## src/rtl/player_hit_ctrl.sv

```systemverilog
// player_hit_ctrl: detects player/moon sprite overlap during the visible scan
// and, once per frame, turns any overlap into a lost life. Manages a timed
// invulnerability window with blinking and a sticky game-over state.
module player_hit_ctrl #(
   parameter int LIVES_INIT    = 3,
   parameter int INVULN_FRAMES = 120,
   parameter int H_ACTIVE      = 640,
   parameter int V_ACTIVE      = 480,
   parameter int BLINK_BIT     = 2
) (
   input  logic       clk,
   input  logic       reset,
   input  logic [9:0] x,
   input  logic [9:0] y,
   input  logic       frame_tick,
   input  logic       player_on,
   input  logic       moon_on,
   input  logic       restart,
   output logic [2:0] lives,
   output logic       hit_pulse,
   output logic       invuln,
   output logic       player_visible,
   output logic       game_over
);

   localparam logic [9:0] H_LIM     = 10'(H_ACTIVE);
   localparam logic [9:0] V_LIM     = 10'(V_ACTIVE);
   localparam logic [2:0] LIVES_RST = 3'(LIVES_INIT);
   localparam logic [7:0] INV_LOAD  = 8'(INVULN_FRAMES);

   typedef enum logic [1:0] {
      ALIVE     = 2'd0,
      INVULN    = 2'd1,
      GAME_OVER = 2'd2
   } state_t;

   state_t     state, state_next;
   logic [2:0] lives_next;
   logic [7:0] inv_cnt, inv_next;
   logic       overlap_seen, seen_next;
   logic       pulse_next;
   logic       visible_next;
   logic       ov, hit;

   // Overlap is only meaningful inside the visible area; the tick cycle itself counts.
   always_comb begin
      ov  = player_on & moon_on & (x < H_LIM) & (y < V_LIM);
      hit = overlap_seen | ov;
   end

   // Next-state logic: restart has priority, otherwise act only on frame_tick.
   always_comb begin
      // NOTE: every signal gets a default first so no path leaves it unassigned (no latch).
      state_next = state;
      lives_next = lives;
      inv_next   = inv_cnt;
      pulse_next = 1'b0;
      seen_next  = overlap_seen | ov;

      if (restart) begin
         state_next = ALIVE;
         lives_next = LIVES_RST;
         inv_next   = 8'd0;
         seen_next  = 1'b0;
      end else if (frame_tick) begin
         seen_next = 1'b0;
         unique case (state)
            ALIVE: begin
               if (hit) begin
                  pulse_next = 1'b1;
                  if (lives <= 3'd1) begin
                     lives_next = 3'd0;
                     state_next = GAME_OVER;
                  end else begin
                     lives_next = lives - 3'd1;
                     state_next = INVULN;
                     inv_next   = INV_LOAD;
                  end
               end
            end
            INVULN: begin
               if (inv_cnt <= 8'd1) begin
                  state_next = ALIVE;
                  inv_next   = 8'd0;
               end else begin
                  inv_next = inv_cnt - 8'd1;
               end
            end
            GAME_OVER: begin
               lives_next = 3'd0;
            end
            default: begin
               state_next = ALIVE;
            end
         endcase
      end
   end

   // Sprite gate derived from the state being entered, so it lines up with invuln/game_over.
   always_comb begin
      visible_next = 1'b1;
      unique case (state_next)
         ALIVE:     visible_next = 1'b1;
         INVULN:    visible_next = inv_next[BLINK_BIT];
         GAME_OVER: visible_next = 1'b0;
         default:   visible_next = 1'b1;
      endcase
   end

   // State and registered outputs.
   always_ff @(posedge clk or negedge reset) begin
      // NOTE: every flop here is a control register and takes the async reset; state updates use <= only.
      if (!reset) begin
         state          <= ALIVE;
         lives          <= LIVES_RST;
         inv_cnt        <= 8'd0;
         overlap_seen   <= 1'b0;
         hit_pulse      <= 1'b0;
         invuln         <= 1'b0;
         game_over      <= 1'b0;
         player_visible <= 1'b1;
      end else begin
         state          <= state_next;
         lives          <= lives_next;
         inv_cnt        <= inv_next;
         overlap_seen   <= seen_next;
         hit_pulse      <= pulse_next;
         invuln         <= (state_next == INVULN);
         game_over      <= (state_next == GAME_OVER);
         player_visible <= visible_next;
      end
   end

endmodule

```

## config.mk

```make
export PLATFORM = ihp-sg13g2
export DESIGN_NAME = player_hit_ctrl
export DESIGN_NICKNAME = d
export VERILOG_FILES = /design/src/rtl/player_hit_ctrl.sv
export SDC_FILE = /design/constraint.sdc
export NUM_CORES = 1
export LEC_CHECK = 0
export ABC_AREA = 1
export BUFFER_PORTS_ARGS = -buffer_cell sg13g2_buf_1
export CORE_AREA = 18 18 81 84
export CTS_CLUSTER_SIZE = 8
export DETAILED_ROUTE_END_ITERATION = 6
export DIE_AREA = 0 0 99 102
export PLACE_DENSITY_LB_ADDON = 0.25
export SYNTH_ARGS = -nofsm -noshare
export SYNTH_HDL_FRONTEND = slang
export SYNTH_SLANG_ARGS = --single-unit
export TNS_END_PERCENT = 20
```

## constraint.sdc

```tcl
create_clock -name clk -period 1.2 [get_ports clk]
set_clock_uncertainty 0.1 [all_clocks]
set_input_delay 0.24 -clock clk [delete_from_list [all_inputs] [get_ports clk]]
set_output_delay 0.24 -clock clk [all_outputs]
set_load 0.01 [all_outputs]
```

==> Implementation_results.wiki, run 1 <==
{| class="wikitable"
! Metric !! Value
|-
| Status || completed
|-
| Tap Cells || 0
|-
| Height of the die || just over 100 microns
|-
| Count of cell types in the netlist || 19
|-
| Most utilized layer in the global route result || Metal2
|-
| WP data required || between 1000 and 1500 ps
|-
| Flip-flop and latch count after synthesis || 18
|-
| Routed via count divided by cell count || 5.34
|-
| Minimum clock period after layout || ~1100 ps
|-
| CP Data Arrival Time || approximately 1100 ps
|-
| Worst Max-Slew Pin Slew || 221 ps
|-
| WL/cell || 19.4 microns
|-
| Top-level I/O count || 33
|-
| Cell Chain, Critical Path || nor2_2, nand4_1, nor2_2, inv_1, nor2_2, o21ai_1, and2_1, nand2_1
|-
| Die span in x || slightly below 100 microns
|-
| # diodes || 0
|-
| Post-synthesis cell count || 136
|-
| Share of final-layout standard cells stronger than drive strength 1 || 0.146
|-
| Core Rows || 17
|-
| Number of port buffers || 20
|-
| Leakage power total || 118 nW
|-
| Worst-case headroom to the max-slew limit || 0.912
|-
| Antenna violations before repair || 0
|-
| Share of synthesized area occupied by flip-flops and latches || 0.482
|-
| Largest net degree at the start of global routing || 9
|-
| Antenna-violating nets left || 0
|-
| Overall global routing resource usage || 0.0500
|-
| Maximum fanout encountered on the critical timing path || 5
|-
| Pins over their fanout limit || 0
|-
| Wire length of the first global-routing pass || 5500 microns
|-
| Final RePlAce weighted congestion || ~0.45
|-
| Cell types occupying the most area after synthesis || dfrbpq_1, nand2_1, nor2_1, inv_1, o21ai_1
|-
| Mapped Nets || 162
|-
| Total standard cell area after synthesis || 0.00183 sq mm
|-
| Part of the cycle the worst path needs || 0.924
|-
| Total power density per cell area || 582 mW/mm^2
|-
| Buffer depth of the longest clock path || 2
|-
| Area share of the largest cell type after synthesis || 0.482
|-
| Number of vias in the routed layout || 951
|-
| Path type of the worst min-delay path || input pin to async pin
|-
| Kind of critical path || flop to flop
|-
| Net count reported at finish || approximately 200
|-
| Number of standard cells in the final layout excluding fillers || 178
|-
| CTS tree || built
|-
| Total buffers and inverters traversed by the critical path || 1
|-
| Root Buffer || buf_2
|-
| Max-capacitance violation count || 0
|-
| IR drop worst, VDD || 0.00455 V
|-
| Register-to-Register Setup Slack || slightly above 90 ps
|-
| Dpl cells || 167
|-
| Setup TNS Final || 0 ps
|-
| Kind of launch point of the worst setup path || flop
|-
| Cell family with most CP delay || simple AND/OR/NAND/NOR gates
|-
| Crit. End Element || flop
|-
| Endpoints failing setup || 0
|-
| Launching point of the worst reg2reg path || inv_cnt[0]$_DFFE_PN0P_
|-
| # DRC || 0
|-
| Clock buffer count from CTS || 5
|-
| Endpoint of the most critical register-to-register path || inv_cnt[6]$_DFFE_PN0P_
|-
| Total Die Area || 0.0101 sq mm
|-
| Maximum cell stage delay along the critical path || 210 ps
|-
| Length in cells of the worst reg-to-reg path || 8
|-
| Number of global-route vias before repair || 931
|-
| Commonest cells after routing, fill and taps aside || buf_1, nand2_1, inv_1
|-
| GR Metal3 Demand/Resource || 0.0754
|-
| Biggest area consumer among synthesized cells || dfrbpq_1
|-
| Main flop type after synthesis || dfrbpq_1
|-
| Area of the core || 0.00401 sq mm
|-
| Final design utilization || 0.543
|-
| Metal2 track demand over resource || 0.130
|-
| First-pass DRT Iterations || 4
|-
| Number of slew-limit violations in the final report || 0
|-
| Clock sink total || 18
|-
| Overflow left after global routing || 0
|-
| F_max || 0.902 GHz
|-
| Relative area change from synthesis to final layout || 19.0%
|-
| Commonest non-fill, non-tap cell in the layout || buf_1
|-
| Slowest cell on the critical path || dfrbpq_2
|-
| Metal4 global-route usage || 0
|-
| Mean instance size in the synthesized netlist || 13.4 sq um
|-
| Level count of the clock H-tree || 2
|-
| Final HPWL from detailed placement || 2670 microns
|-
| Warning count from the yosys run || 1
|-
| Crit path top cell by count || nor2_2
|-
| Total length of routed wires || between 3000 and 4000 microns
|-
| Final hold violation count || 0
|-
| Post-layout total power || 1.27 mW
|-
| Initial Utilization || 0.456
|-
| Worst skew pair latency || approximately 190 ps
|-
| Clock edge transition at the registers on the reported setup and hold paths || 60 ps
|-
| Number of design-rule violations left by the first detailed-router iteration || 73
|}
==> state kept, by name, summed over array words and instances, names as in the netlist <==
| name | cells |
|---|---|
| state | 2 |
| hit_pulse | 1 |
| lives | 3 |
| inv_cnt | 8 |
| player_visible | 1 |
| game_over | 1 |
| invuln | 1 |
| overlap_seen | 1 |
==> logic make-up after synthesis <==
logic type	share of synthesized area
and+or+nand+nor	0.352
DFF	0.482
xor gates and xnor gates	0.00794
buffers and inverters	0.0714
AOI/OAI and AO/OA	0.0863
==> worst register-to-register path, stage delays in order (launching register included) <==
cell and delay [ps]:
dfrbpq_2 210, nor2_2 100, nand4_1 180, nor2_2 100
inv_1 60, nor2_2 60, o21ai_1 60, and2_1 80
nand2_1 30
==> metrics by stage <==
step,setup slack [ps],hold WS [ps],area (sq um)
global placement,-57.2,181,2060
finish,91.5,164,2180
CTS,35.2,162,2130
floorplan,143,166,1830
detailed placement,-117,183,2060
global route,-25.8,161,2180
==> cells in the mapped netlist, types with 2 or more instances <==
cell type	n
nand2_1	29
inv_1	20
dfrbpq_1	18
nor2_1	18
o21ai_1	9
nand3_1	8
a21oi_1	7
nor2b_1	6
nor2_2	4
inv_2	3
nand4_1	3
and2_1	2
nand2_2	2
nand3b_1	2
==> where the power goes <==
group	switching, mW	internal, mW
Combinational	0.109	0.0700
Clock	0.132	0.0878
Sequential	0.0152	0.852
Total	0.257	1.01
==> area by class of cell <==
| type | instances | area, sq um |
|---|---|---|
| fill | 263 | 1830 |
| sequential | 18 | 887 |
| multi-input combinational | 95 | 831 |
| timing repair buffer | 35 | 270 |
| inverter | 23 | 132 |
| clock buffer | 5 | 45.4 |
| clock inverter | 2 | 10.9 |
==> worst max-delay path by stage <==
stage / startpoint / endpoint / slack (ps) / depth (start not counted)
2_1_floorplan: y[9] / player_visible$_DFF_PN1_ / 140 / 10
5_1_grt: lives[1]$_DFFE_PN1P_ / inv_cnt[7]$_DFFE_PN0P_ / -30 / 9
6_report: inv_cnt[0]$_DFFE_PN0P_ / inv_cnt[6]$_DFFE_PN0P_ / 90 / 8
4_1_cts: lives[1]$_DFFE_PN1P_ / inv_cnt[7]$_DFFE_PN0P_ / 40 / 9
3_3_place_gp: y[9] / inv_cnt[6]$_DFFE_PN0P_ / -60 / 9
3_5_place_dp: y[9] / inv_cnt[7]$_DFFE_PN0P_ / -120 / 9
==> layer usage <==
metal   vias up  routed length, microns
Metal1      523                       -
Metal2      412                    2000
Metal3       16                    1420
Metal4        0                      42
Metal5        -                       0
==> what timing repair did <==
item                       4_1_cts  5_1_grt
setup endpoints to repair        7        9
setup buffers                    1        3
hold buffers                     0        0
gates resized for setup          0        8
pin swaps                        1        2
Note: power is estimated with default switching activity, not from simulation.
==> run 2: changes to the inputs <==
==> constraint.sdc (replaced) <==
create_clock -name clk -period 1.1 [get_ports clk]
set_clock_uncertainty 0.1 [all_clocks]
set_input_delay 0.22 -clock clk [delete_from_list [all_inputs] [get_ports clk]]
set_output_delay 0.22 -clock clk [all_outputs]
set_load 0.01 [all_outputs]
==> run 2 against run 1 <==
Compared with the run above:
- critical path depth did not move
- sequential cell count did not move
- cell area rose by 6.3%
- clock-buffer cell count did not move
- highest routed layer unchanged
- via count rose by 2.7%
- first-iteration DRC count fell by 34%
- final cell count rose by 7.9%
- maximum frequency rose by 0.63%
- the run now ends with negative setup slack unresolved
- register-to-register slack got worse by 90 ps
- critical path type unchanged
- sequential share of layout area fell by 2.4 points
==> Implementation_results.wiki, run 2 (synthesis results as in run 1) <==
{| class="wikitable"
! Metric !! Value
|-
| Status || finished with violations
|-
| Path type of the worst min-delay path || input pin to async pin
|-
| Level count of the clock H-tree || 2
|-
| Number of flip-flops under the largest register name || 8
|-
| Initial Utilization || 0.456
|-
| Final worst-path setup slack || -1.55 ps
|-
| Kind of critical path || flop to flop
|-
| Total Die Area || 0.0101 sq mm
|-
| Post-cts hold buffer count || 0
|-
| Highest metal layer used by the detailed router || Metal4
|-
| Final hold violation count || 0
|-
| Largest regs || inv_cnt: 8 flops, lives: 3 flops, state: 2 flops
|-
| Area of placed instances || 0.00217 sq mm
|-
| Worst skew pair latency || 200 ps
|-
| Final-layout worst hold slack || 153 ps
|-
| First-pass DRT Iterations || 4
|-
| Net count reported at finish || 218
|-
| Final HPWL from detailed placement || 2660 microns
|-
| Number of slew-limit violations in the final report || 0
|-
| # diodes || 0
|-
| Crit. End Element || flop
|-
| Height of the die || 102 microns
|-
| Number of vias in the routed layout || 977
|-
| # DRC || 0
|-
| F_max || 0.908 GHz
|-
| Maximum fanout encountered on the critical timing path || 3
|-
| Failing checks || negative setup slack
|-
| CP Data Arrival Time || ~1100 ps
|-
| IR drop worst, VDD || between 0.008 and 0.009 V
|-
| Metal4 routed wirelength || 108 microns
|-
| Clock edge transition at the registers on the reported setup and hold paths || 70 ps
|-
| Endpoints failing setup || 1
|-
| Dpl cells || 180
|-
| Largest net degree at the start of global routing || 9
|-
| Routed via count divided by cell count || approximately 5
|-
| Clock buffer count from CTS || 5
|-
| Sequential cell area || 887 sq um
|-
| Final design instance area without fill || 0.00232 sq mm
|-
| Antenna-violating nets left || 0
|-
| Post-route Metal2 wirelength || between 1500 and 2000 microns
|-
| Total length of routed wires || 3450 microns
|-
| Area of the core || 0.00401 sq mm
|-
| Tap Cells || 0
|-
| Commonest non-fill, non-tap cell in the layout || buf_1
|-
| Final RePlAce weighted congestion || about 0.45
|-
| Number of standard cells in the final layout excluding fillers || 192
|-
| Kind of launch point of the worst setup path || flop
|-
| Number of global-route vias before repair || 984
|-
| Core Rows || 17
|-
| WP data required || 1070 ps
|-
| Leakage power total || 109 nW
|-
| Setup TNS Final || -1.55 ps
|-
| Commonest cells after routing, fill and taps aside || buf_1, nand2_1, inv_1
|-
| Number of port buffers || 20
|-
| RSZ-0062 raised after global routing || true
|-
| Overflow left after global routing || 0
|-
| Minimum clock period after layout || 1100 ps
|-
| Max-capacitance violation count || 0
|-
| Antenna violations before repair || 0
|-
| Clock sink total || 18
|-
| Part of the cycle the worst path needs || 1.00
|-
| Wire length of the first global-routing pass || 5580 microns
|-
| Relative area change from synthesis to final layout || 26.6%
|-
| Total power density per cell area || 609 mW/mm^2
|-
| Top-level I/O count || 33
|-
| Multi-input logic area || ~850 sq um
|-
| Fill cell total of the finished layout || 261
|-
| Overall global routing resource usage || 0.0506
|-
| WL/cell || 18.0 microns
|-
| Worst-case headroom to the max-slew limit || 0.924
|-
| Register containing the most flip-flops in the final layout || inv_cnt
|-
| CTS tree || built
|-
| Root Buffer || buf_2
|-
| Worst Max-Slew Pin Slew || 190 ps
|-
| Number of design-rule violations left by the first detailed-router iteration || 48
|-
| Share of final-layout standard cells stronger than drive strength 1 || 0.182
|-
| Pins over their fanout limit || 0
|-
| Buffer depth of the longest clock path || 2
|-
| Die span in x || 99 microns
|-
| Detailed-routed wire length on Metal3 || around 1400 microns
|}
[run 2: repair_timing]
action,4_1_cts,5_1_grt
hold endpoints to repair,0,0
pin swaps,1,8
gates resized for setup,0,15
setup buffers,1,4
setup endpoints to repair,7,11
[run 2: worst paths after layout]
path | start | end | slack (ps) | cells after the start
max | inv_cnt[0]$_DFFE_PN0P_ | inv_cnt[6]$_DFFE_PN0P_ | -2 | 8
min | reset | inv_cnt[6]$_DFFE_PN0P_ | 150 | 1
max reg2reg | inv_cnt[0]$_DFFE_PN0P_ | inv_cnt[6]$_DFFE_PN0P_ | -2 | 8
min reg2reg | inv_cnt[3]$_DFFE_PN0P_ | inv_cnt[3]$_DFFE_PN0P_ | 200 | 2
max in group asynchronous | reset | lives[0]$_DFFE_PN1P_ | 550 | 2
min in group clk | inv_cnt[3]$_DFFE_PN0P_ | inv_cnt[3]$_DFFE_PN0P_ | 200 | 2
[run 2: metal layers]
metal | vias to the layer above | track usage
Metal5 | - | 0
Metal3 | 25 | 0.0777
Metal1 | 550 | -
Metal2 | 402 | 0.130
Metal4 | 0 | 0
[run 2: layout make-up]
| class | count | area share |
|---|---|---|
| clock inverter | 2 | 0.00470 |
| sequential | 18 | 0.383 |
| clock buffer | 5 | 0.0196 |
| inverter | 23 | 0.0588 |
| multi-input combinational | 95 | 0.369 |
| timing repair buffer | 49 | 0.165 |
[run 2: report_power, final]
group	internal [mW]	total, mW	switching (mW)
sequential	0.928	0.944	0.0154
clock	0.0959	0.247	0.151
combinational	0.0937	0.220	0.127
[run 2: critical path: stages (launching register included)]
cell	delay (ps)
dfrbpq_2	210
nor2_2	70
nand4_1	180
nor2_2	110
inv_2	50
nor2_2	70
o21ai_1	80
and2_1	80
nand2_1	30
[run 2: per-stage QoR]
| step | setup WS [ps] | util | power [mW] |
|---|---|---|---|
| 2_1_floorplan | 63.1 | - | 1.07 |
| 3_3_place_gp | -143 | 0.540 | 1.14 |
| 3_5_place_dp | -148 | 0.540 | 1.15 |
| 4_1_cts | 12.3 | 0.558 | 1.39 |
| 5_1_grt | -87.6 | 0.577 | 1.48 |
| 6_report | -1.55 | 0.577 | 1.41 |
==> run 3: changes to the inputs <==
==> constraint.sdc (replaced) <==
create_clock -name clk -period 1.25 [get_ports clk]
set_clock_uncertainty 0.1 [all_clocks]
set_input_delay 0.25 -clock clk [delete_from_list [all_inputs] [get_ports clk]]
set_output_delay 0.25 -clock clk [all_outputs]
set_load 0.01 [all_outputs]
==> run 3 against run 2 <==
Compared with the run above:
- the flow now finishes without violations
- sequential share of layout area is 2.2 points higher
- hold slack better by 19 ps
- sequential cell count stayed put
- largest cell class unchanged
==> Implementation_results.wiki, run 3 (synthesis results as in run 1) <==
{| class="wikitable"
! Metric !! Value
|-
| Die span in x || 99 microns
|-
| Buffer depth of the longest clock path || 2
|-
| Tap Cells || 0
|-
| Comb pwr share || 0.133
|-
| Kind of critical path || flop to flop
|-
| Path type of the worst min-delay path || input pin to async pin
|-
| Clock buffer count from CTS || 5
|-
| Total buffers and inverters traversed by the critical path || 3
|-
| Number of port buffers || 20
|-
| Slowest cell on the critical path || dfrbpq_1
|-
| Largest regs || inv_cnt: 8 flops, lives: 3 flops, state: 2 flops
|-
| Fraction of power spent switching nets || 0.201
|-
| Register-to-Register Setup Slack || 140 ps
|-
| Crit. End Element || flop
|-
| Root Buffer || buf_2
|-
| Level count of the clock H-tree || 2
|-
| Number of global-route vias before repair || 991
|-
| Pins over their fanout limit || 0
|-
| Final hold violation count || 0
|-
| Switching component of the power || 242 uW
|-
| Leakage power total || 122 nW
|-
| Initial Utilization || 0.456
|-
| Sequential share of power || 0.688
|-
| Area of the core || 0.00401 sq mm
|-
| Worst-case headroom to the max-slew limit || 0.908
|-
| Net count reported at finish || 205
|-
| Clock edge transition at the registers on the reported setup and hold paths || 60 ps
|-
| Antenna-violating nets left || 0
|-
| Number of buffers inserted to repair setup after CTS || 0
|-
| Worst skew pair latency || 200 ps
|-
| Commonest cells after routing, fill and taps aside || buf_1, nand2_1, inv_1
|-
| Top-level I/O count || 33
|-
| Number of flip-flops under the largest register name || 8
|-
| Overall global routing resource usage || 0.0508
|-
| Power share of the clock group || 0.179
|-
| Total stage count of the critical path || 9
|-
| Max-capacitance violation count || 0
|-
| Maximum fanout encountered on the critical timing path || 7
|-
| Minimum clock period after layout || 1110 ps
|-
| Core Rows || 17
|-
| F_max || around 0.90 GHz
|-
| Capturing element of the worst setup path || inv_cnt[7]$_DFFE_PN0P_
|-
| Endpoints failing setup || 0
|-
| Post-layout total power || 1.20 mW
|-
| CTS tree || built
|-
| Final RePlAce weighted congestion || 0.450
|-
| Cell Chain, Critical Path || inv_1, nor2_1, inv_1, nor2_1, o21ai_1, nand3_1, buf_2, nand2_1, o21ai_1
|-
| Register containing the most flip-flops in the final layout || inv_cnt
|-
| Maximum cell stage delay along the critical path || 200 ps
|-
| Startpoint of the most critical setup path || lives[1]$_DFFE_PN1P_
|-
| # DRC || 0
|-
| Number of vias in the routed layout || 917
|-
| Share of final-layout standard cells stronger than drive strength 1 || 0.117
|-
| Wire length of the first global-routing pass || 5540 microns
|-
| Final HPWL from detailed placement || around 2600 microns
|-
| Post-route Metal2 wirelength || 1790 microns
|-
| Overflow left after global routing || 0
|-
| IR drop worst, VDD || ~0.0054 V
|-
| Post-cts hold buffer count || 0
|-
| Largest net degree at the start of global routing || 9
|-
| Cell family with most CP delay || simple AND/OR/NAND/NOR gates
|-
| Part of the cycle the worst path needs || 0.886
|-
| CP Data Arrival Time || about 1100 ps
|-
| Detailed-routed wire length on Metal3 || 1410 microns
|-
| Length in cells of the worst reg-to-reg path || 9
|-
| Total power density per cell area || roughly 550 mW/mm^2
|-
| Internal power summed over all cells || 962 uW
|-
| Fill cell total of the finished layout || 238
|-
| Status || completed
|-
| Metal4 routed wirelength || approximately 56 microns
|-
| Commonest non-fill, non-tap cell in the layout || buf_1
|-
| Worst Max-Slew Pin Slew || 231 ps
|-
| # diodes || 0
|-
| Kind of launch point of the worst setup path || flop
|-
| WL/cell || 18.2 microns
|-
| Routed via count divided by cell count || 5.12
|-
| Number of design-rule violations left by the first detailed-router iteration || 49
|-
| Total length of routed wires || 3260 microns
|-
| Launching point of the worst reg2reg path || lives[1]$_DFFE_PN1P_
|-
| Highest metal layer used by the detailed router || Metal4
|-
| Relative area change from synthesis to final layout || 18.8%
|-
| Clock sink total || 18
|-
| Height of the die || slightly above 100 microns
|-
| Antenna violations before repair || 0
|-
| Final-layout worst hold slack || around 170 ps
|-
| Number of slew-limit violations in the final report || 0
|-
| Setup TNS Final || 0 ps
|-
| Endpoint of the most critical register-to-register path || inv_cnt[7]$_DFFE_PN0P_
|-
| WP data required || 1220 ps
|-
| RSZ-0062 raised after global routing || true
|-
| Total Die Area || 0.0101 sq mm
|-
| First-pass DRT Iterations || 4
|}
## run 3: through the flow
step | cells | instance area [sq um] | worst slack (ps) | utilization
floorplan | 136 | 1830 | 183 | -
global placement | 172 | 2100 | 65.2 | 0.524
detailed placement | 172 | 2100 | 27.3 | 0.524
CTS | 179 | 2160 | 111 | 0.538
global route | 179 | 2170 | -1.35 | 0.542
finish | 179 | 2170 | 142 | 0.542
## run 3: layout make-up
class	instances	area, sq um	share of cell area
sequential	18	882	0.406
inverter	23	131	0.0601
timing repair buffer	36	270	0.124
clock buffer	5	45.4	0.0209
clock inverter	2	10.9	0.00501
multi-input combinational	95	835	0.384
## run 3: worst reg2reg max path, stage by stage, from the launching register on
cell and delay (ps):
dfrbpq_1 200, inv_1 60, nor2_1 90, inv_1 80, nor2_1 90, o21ai_1 70
nand3_1 60, buf_2 120, nand2_1 70, o21ai_1 40
## run 3: worst min-delay path by stage
stage                                      start                      to  slack, ps  cells past startpoint
after floorplan           inv_cnt[3]$_DFFE_PN0P_  inv_cnt[3]$_DFFE_PN0P_        170                      2
after global placement    inv_cnt[3]$_DFFE_PN0P_  inv_cnt[3]$_DFFE_PN0P_        180                      2
after detailed placement  inv_cnt[3]$_DFFE_PN0P_  inv_cnt[3]$_DFFE_PN0P_        180                      2
after CTS                                  reset    inv_cnt[2]$_DFF_PN0_        170                      1
after global routing                       reset    inv_cnt[2]$_DFF_PN0_        160                      1
final                                      reset    inv_cnt[2]$_DFF_PN0_        170                      1
## run 3: layer usage
layer | vias up | global-route usage
Metal5 | - | 0
Metal4 | 0 | 0.00141
Metal3 | 10 | 0.0792
Metal2 | 376 | 0.127
Metal1 | 531 | -
## run 3: power by group through the flow
stage,logic [mW],registers [mW],clock network [mW]
after CTS,0.160,0.828,0.220
after floorplan,0.101,0.839,0
final,0.160,0.828,0.216
after detailed placement,0.159,0.842,0
after global routing,0.185,0.831,0.247
after global placement,0.154,0.840,0
## run 3: what timing repair did
item                                    CTS  global route
resized for setup                         0             4
endpoints found under the hold margin     0             0
endpoints found under the setup margin    0             2
